==> src/rtl/inst_encoder.sv <==
// rtl/inst_encoder.sv - RV32I instruction encoder with one-word output register and address counter
module inst_encoder (
  input  logic        clk,
  input  logic        rst,
  input  logic        req_valid,
  output logic        req_ready,
  input  logic [2:0]  req_op,
  input  logic [4:0]  req_rd,
  input  logic [4:0]  req_rs1,
  input  logic [4:0]  req_rs2,
  input  logic [12:0] req_imm,
  input  logic        pc_load,
  input  logic [31:0] pc_load_val,
  output logic        out_valid,
  input  logic        out_ready,
  output logic [31:0] out_inst,
  output logic [31:0] out_addr,
  output logic        err,
  output logic [7:0]  err_cnt
);

  typedef enum logic {
    EMPTY = 1'b0,
    FULL  = 1'b1
  } state_t;

  localparam logic [2:0] OP_ADD = 3'd0;
  localparam logic [2:0] OP_SUB = 3'd1;
  localparam logic [2:0] OP_OR  = 3'd2;
  localparam logic [2:0] OP_AND = 3'd3;
  localparam logic [2:0] OP_LW  = 3'd4;
  localparam logic [2:0] OP_SW  = 3'd5;
  localparam logic [2:0] OP_BEQ = 3'd6;

  localparam logic [6:0] OPC_R    = 7'b0110011;
  localparam logic [6:0] OPC_LOAD = 7'b0000011;
  localparam logic [6:0] OPC_STOR = 7'b0100011;
  localparam logic [6:0] OPC_BRAN = 7'b1100011;

  state_t      state_q;
  state_t      state_d;
  logic [31:0] pc_q;
  logic [31:0] pc_base;
  logic [31:0] enc_word;
  logic        enc_legal;
  logic        imm_fits12;
  logic        req_fire;
  logic        load_word;
  logic        reject;

  // A 13-bit immediate fits the 12-bit I/S field when its top two bits agree
  assign imm_fits12 = (req_imm[12] == req_imm[11]);

  // Build the instruction word and legality for the presented request
  always_comb begin
    enc_word  = 32'd0;
    enc_legal = 1'b0;
    case (req_op)
      OP_ADD: begin
        enc_word  = {7'b0000000, req_rs2, req_rs1, 3'b000, req_rd, OPC_R};
        enc_legal = 1'b1;
      end
      OP_SUB: begin
        enc_word  = {7'b0100000, req_rs2, req_rs1, 3'b000, req_rd, OPC_R};
        enc_legal = 1'b1;
      end
      OP_OR: begin
        enc_word  = {7'b0000000, req_rs2, req_rs1, 3'b110, req_rd, OPC_R};
        enc_legal = 1'b1;
      end
      OP_AND: begin
        enc_word  = {7'b0000000, req_rs2, req_rs1, 3'b111, req_rd, OPC_R};
        enc_legal = 1'b1;
      end
      OP_LW: begin
        enc_word  = {req_imm[11:0], req_rs1, 3'b010, req_rd, OPC_LOAD};
        enc_legal = imm_fits12;
      end
      OP_SW: begin
        enc_word  = {req_imm[11:5], req_rs2, req_rs1, 3'b010, req_imm[4:0], OPC_STOR};
        enc_legal = imm_fits12;
      end
      OP_BEQ: begin
        enc_word  = {req_imm[12], req_imm[10:5], req_rs2, req_rs1, 3'b000,
                     req_imm[4:1], req_imm[11], OPC_BRAN};
        enc_legal = ~req_imm[0];
      end
      default: begin
        enc_word  = 32'd0;
        enc_legal = 1'b0;
      end
    endcase
  end

  // Handshake and next-state: a legal accept always lands in FULL, otherwise a drain empties
  always_comb begin
    state_d   = state_q;
    req_ready = ~rst & ((state_q == EMPTY) | out_ready);
    req_fire  = req_valid & req_ready;
    load_word = req_fire & enc_legal;
    reject    = req_fire & ~enc_legal;
    case (state_q)
      EMPTY: begin
        if (load_word) state_d = FULL;
      end
      FULL: begin
        if (load_word)      state_d = FULL;
        else if (out_ready) state_d = EMPTY;
      end
      default: state_d = EMPTY;
    endcase
  end

  // State register; reset drops any held word
  always_ff @(posedge clk) begin
    if (rst) state_q <= EMPTY;
    else     state_q <= state_d;
  end

  assign out_valid = (state_q == FULL);

  // A same-cycle reload takes effect before the accepting word claims its address
  assign pc_base = pc_load ? pc_load_val : pc_q;

  // Output word register: captured only on a legal accept, held stable otherwise
  always_ff @(posedge clk) begin
    if (rst) begin
      out_inst <= 32'd0;
      out_addr <= 32'd0;
    end else if (load_word) begin
      out_inst <= enc_word;
      out_addr <= pc_base;
    end
  end

  // Address counter: advances by one word per legal accept, wraps naturally
  always_ff @(posedge clk) begin
    if (rst)            pc_q <= 32'd0;
    else if (load_word) pc_q <= pc_base + 32'd4;
    else                pc_q <= pc_base;
  end

  // Rejected-request pulse and saturating count
  always_ff @(posedge clk) begin
    if (rst) begin
      err     <= 1'b0;
      err_cnt <= 8'd0;
    end else begin
      err <= reject;
      if (reject && (err_cnt != 8'hFF)) err_cnt <= err_cnt + 8'd1;
    end
  end

endmodule

==> config.mk <==
export PLATFORM = asap7
export DESIGN_NAME = inst_encoder
export DESIGN_NICKNAME = d
export VERILOG_FILES = /design/src/rtl/inst_encoder.sv
export SDC_FILE = /design/constraint.sdc
export NUM_CORES = 1
export LEC_CHECK = 0
export CAP_MARGIN = 20
export CORE_UTILIZATION = 57
export CORNER = TC
export CTS_BUF_LIST = BUFx16f_ASAP7_75t_R
export DETAILED_ROUTE_END_ITERATION = 8
export DONT_BUFFER_PORTS = 1
export HOLD_SLACK_MARGIN = 3.0
export PLACE_DENSITY = 0.78
export SETUP_SLACK_MARGIN = 15.0
export SLEW_MARGIN = 30
export SYNTH_ARGS = -nofsm -noshare
export SYNTH_HDL_FRONTEND = slang
export SYNTH_SLANG_ARGS = --single-unit
==> constraint.sdc <==
# times in ps, capacitances in fF
create_clock -name clk -period 317 [get_ports clk]
set_clock_uncertainty 15 [all_clocks]
set_input_delay 95.1 -clock clk [delete_from_list [all_inputs] [get_ports clk]]
set_output_delay 95.1 -clock clk [all_outputs]
set_load 5 [all_outputs]
==> impl_results.md <==
* Ys Warns at 1
* Top cells by count, synth: 103 x DFFHQNx1, 89 x INVx1, 64 x NAND2x1, 50 x OA211x2, 37 x NOR2x1
* Reg-to-reg startpoint: out_valid$_SDFF_PP0_
* Slowest cell on crit path: AND4x1
* Internal at 0.6864 mW
* Slew Viols, Final at 0
* CTS sink cnt at 103
* Number of global-route vias before repair at 5495
* P&R area growth vs syn at 12.02%
* Worst-path maximum fanout at 85
* Critical Path AT at 338 ps
* Hold_buf cts at 0
* Routed WL at 1678 um
* Required time of the worst setup path at 343 ps
* I/O Pins at 143
* Number of max-cap violations at 0
* Clock power frac at 0.383
* Pre-CTS setup slack at -25.91 ps
* Count leader, synth: DFFHQNx1
* Worst Tran Pin Value at 202.4 ps
* Final setup fails at 0
* Crit path max-delay family: simple AND/OR/NAND/NOR gates
* RSZ-0062 raised after global routing: yes
* Synth cell types at 36
* Top cell type's share of synthesized area at 0.3736
* CP Launch Type: primary input
* Share of layout cells above drive strength 1 at 0.3507
* Critical Path Start: pc_load
* Syn Area/Cell at 0.1231 um^2
* Routed WL per cell at 2.162 um
* Worst Hold Class: primary input to flip-flop
* Cell taking the most area after synthesis: DFFHQNx1
* Die H at 13.88 um
* Fin crit period at 311.9 ps
* R2R cell count at 7
* Global router's overall resource usage at 0.1049
* CTS tree: built
* Worst reg2reg setup slack at 21 ps
* Final design utilization at 0.6559
* Max Root-Sink Buffers at 2
* Antenna cell count at 0
* Antenna viol nets, final at 0
* CTS Buf Count at 9
* Slew headroom at 0.3676
* First-pass GRT wire length at 2632 um
* Sequential share of power at 0.452
* Reg-to-reg endpoint: pc_q[23]$_SDFF_PP0_
* Crit-path cells: OR3x1 > OAI21x1 > AND4x1 > AND5x1 > BUFx3 > NAND2x1 > AO21x2
* Switch Pwr at 0.2552 mW
* WP depth at 7
* Length of the first detailed-routing pass in iterations at 4
* Port-buffer cells at 0
* Bufs and invs on worst path at 1
* Effective utilization at floorplan at 0.5855
* PD cells at 10460 mW/mm^2
* HPWL Detailed at 1272 um
* NumNets Final at 754
* Final hold slack at 27.69 ps
* Hold Vio Cnt, Final at 0
* Area of the die at 192.5 um^2
* CP peak stage delay at 48 ps
* Combinational share of power at 0.165
* Core Footprint at 137.3 um^2
* DRC at 0
* Top FF cell, synth: DFFHQNx1
* Pleak at 82.72 nW
* Final period util at 0.9838
* Top post-synthesis cells by area: DFFHQNx1 37%, OA211x2 7.3%, NAND2x1 7.0%
* Sequential area share after synthesis at 0.3736
* Crit path to: pc_q[31]$_SDFF_PP0_
* Sw Ratio at 0.2710
* Width of the chip at 13.88 um
* Netlist Area Pre-Place at 80.39 um^2
* Average vias per placed instance at 7.409
* Status: completed
* Worst skew pair latency at 49 ps
* Mapped Cells at 653
* Number of synthesized register bits at 103
* VDD IR-drop max at 5.762 mV
* Type of the worst setup path: primary input to flip-flop
* Via count at 5749
* CP endpoint kind: flip-flop
* Final Wtd Congestion at 0.5495
* Slack of the critical path at 5.145 ps
* CTS root buffer: BUFx16f
* Grt ovf at 0
* Largest net degree at the start of global routing at 91
* Clk pin slew, worst setup/hold paths at 14 ps
* Floorplan row count at 43
* Async SR Flop Fraction at 0
* H-tree levels at 3
* Max Fclk at 3207 MHz
* Starting DRT DRC Count at 156
-- power groups by stage --
stage	clock [mW]	sequential, mW	combinational [mW]
floorplan	0	0.435	0.149
global placement	0	0.436	0.152
detailed placement	0	0.436	0.154
CTS	0.363	0.426	0.154
global route	0.375	0.426	0.162
finish	0.360	0.426	0.156
-- flip-flops by register name, summed over array words and instances (netlist names) --
signal	count
out_addr	32
pc_q	32
out_inst	29
err_cnt	8
err	1
out_valid	1
-- per-layer routing --
metal	vias up	GRT usage	wire, um
M1	2273	-	-
M2	3038	0.2168	588
M3	334	0.2132	792
M4	102	0.03939	182
M5	2	0.04452	114
M6	0	0	0
M7	-	0	0
-- worst min path at each step --
stage / depth (start not counted) / slack (ps) / endpoint / startpoint
global placement: 1 / 40 / err_cnt[7]$_SDFFE_PP0P_ / err_cnt[7]$_SDFFE_PP0P_
global route: 1 / 26 / err_cnt[7]$_SDFFE_PP0P_ / rst
detailed placement: 1 / 41 / err_cnt[7]$_SDFFE_PP0P_ / err_cnt[6]$_SDFFE_PP0P_
floorplan: 1 / 39 / err_cnt[7]$_SDFFE_PP0P_ / err_cnt[7]$_SDFFE_PP0P_
CTS: 1 / 27 / err_cnt[7]$_SDFFE_PP0P_ / rst
finish: 1 / 28 / err_cnt[7]$_SDFFE_PP0P_ / rst
-- logic make-up after synthesis --
family / count (synthesis) / share of synthesized area
AOI/OAI and AO/OA: 164 / 0.2278
xor gates and xnor gates: 13 / 0.02593
buffers and inverters: 130 / 0.09267
DFF: 103 / 0.3736
other: 1 / 0.0005441
and+or+nand+nor: 242 / 0.2795
-- layout by cell type, fill, tap and decap left out, types with 2 or more instances in the layout --
master | Yosys | final
AND4x1 | 16 | 15
AOI21x1 | 9 | 9
BUFx3 | 8 | 53
OA211x2 | 50 | 50
DFFHQNx1 | 103 | 103
INVx3 | 0 | 2
CKINVDCx5p33 | 0 | 2
AND2x4 | 0 | 3
NAND3x1 | 5 | 5
AO32x1 | 5 | 5
AO21x1 | 35 | 33
OR2x2 | 18 | 18
OR4x1 | 7 | 7
AO22x1 | 7 | 7
AND3x4 | 0 | 2
INVx2 | 0 | 2
AND2x2 | 35 | 32
NOR2x1 | 37 | 35
TIELOx1 | 1 | 2
NOR3x1 | 2 | 2
AO21x2 | 4 | 6
BUFx16f | 0 | 9
NAND2x2 | 0 | 2
INVx1 | 89 | 86
XNOR2x2 | 11 | 11
AO221x1 | 5 | 5
OR3x1 | 17 | 17
NOR2x2 | 0 | 2
OAI21x1 | 16 | 16
NAND2x1 | 64 | 62
AND3x1 | 31 | 29
AND5x1 | 3 | 3
OA21x2 | 28 | 28
AO31x2 | 2 | 3
INVx5 | 0 | 2
OR5x1 | 5 | 5
XOR2x2 | 2 | 2
BUFx6f | 1 | 8
-- stage by stage --
stage / power (mW) / area, um^2 / TNS (ps) / std cells
5_1_grt: 0.9635 / 90.06 / 0 / 776
4_1_cts: 0.9434 / 89.39 / 0 / 771
6_report: 0.9416 / 90.06 / 0 / 776
3_5_place_dp: 0.5894 / 85.56 / -774.1 / 756
3_3_place_gp: 0.5878 / 85.56 / -605.0 / 756
2_1_floorplan: 0.5838 / 82.41 / -196.8 / 654
-- area by class of cell --
type                       count  area (um^2)
multi-input combinational    420        43.78
clock buffer                   9        2.887
timing repair buffer          61        5.803
fill                         702        47.24
tie                            2      0.08748
tap                           86        2.508
clock inverter                 6       0.9477
inverter                      89        4.010
sequential                   103        30.03
-- timing repair --
action,in CTS,in global routing
setup buffers,0,4
setup endpoints to repair,1,17
cloned,0,1
pin swaps,1,0
resized for setup,0,3
Note: power is estimated with default switching activity, not from simulation.
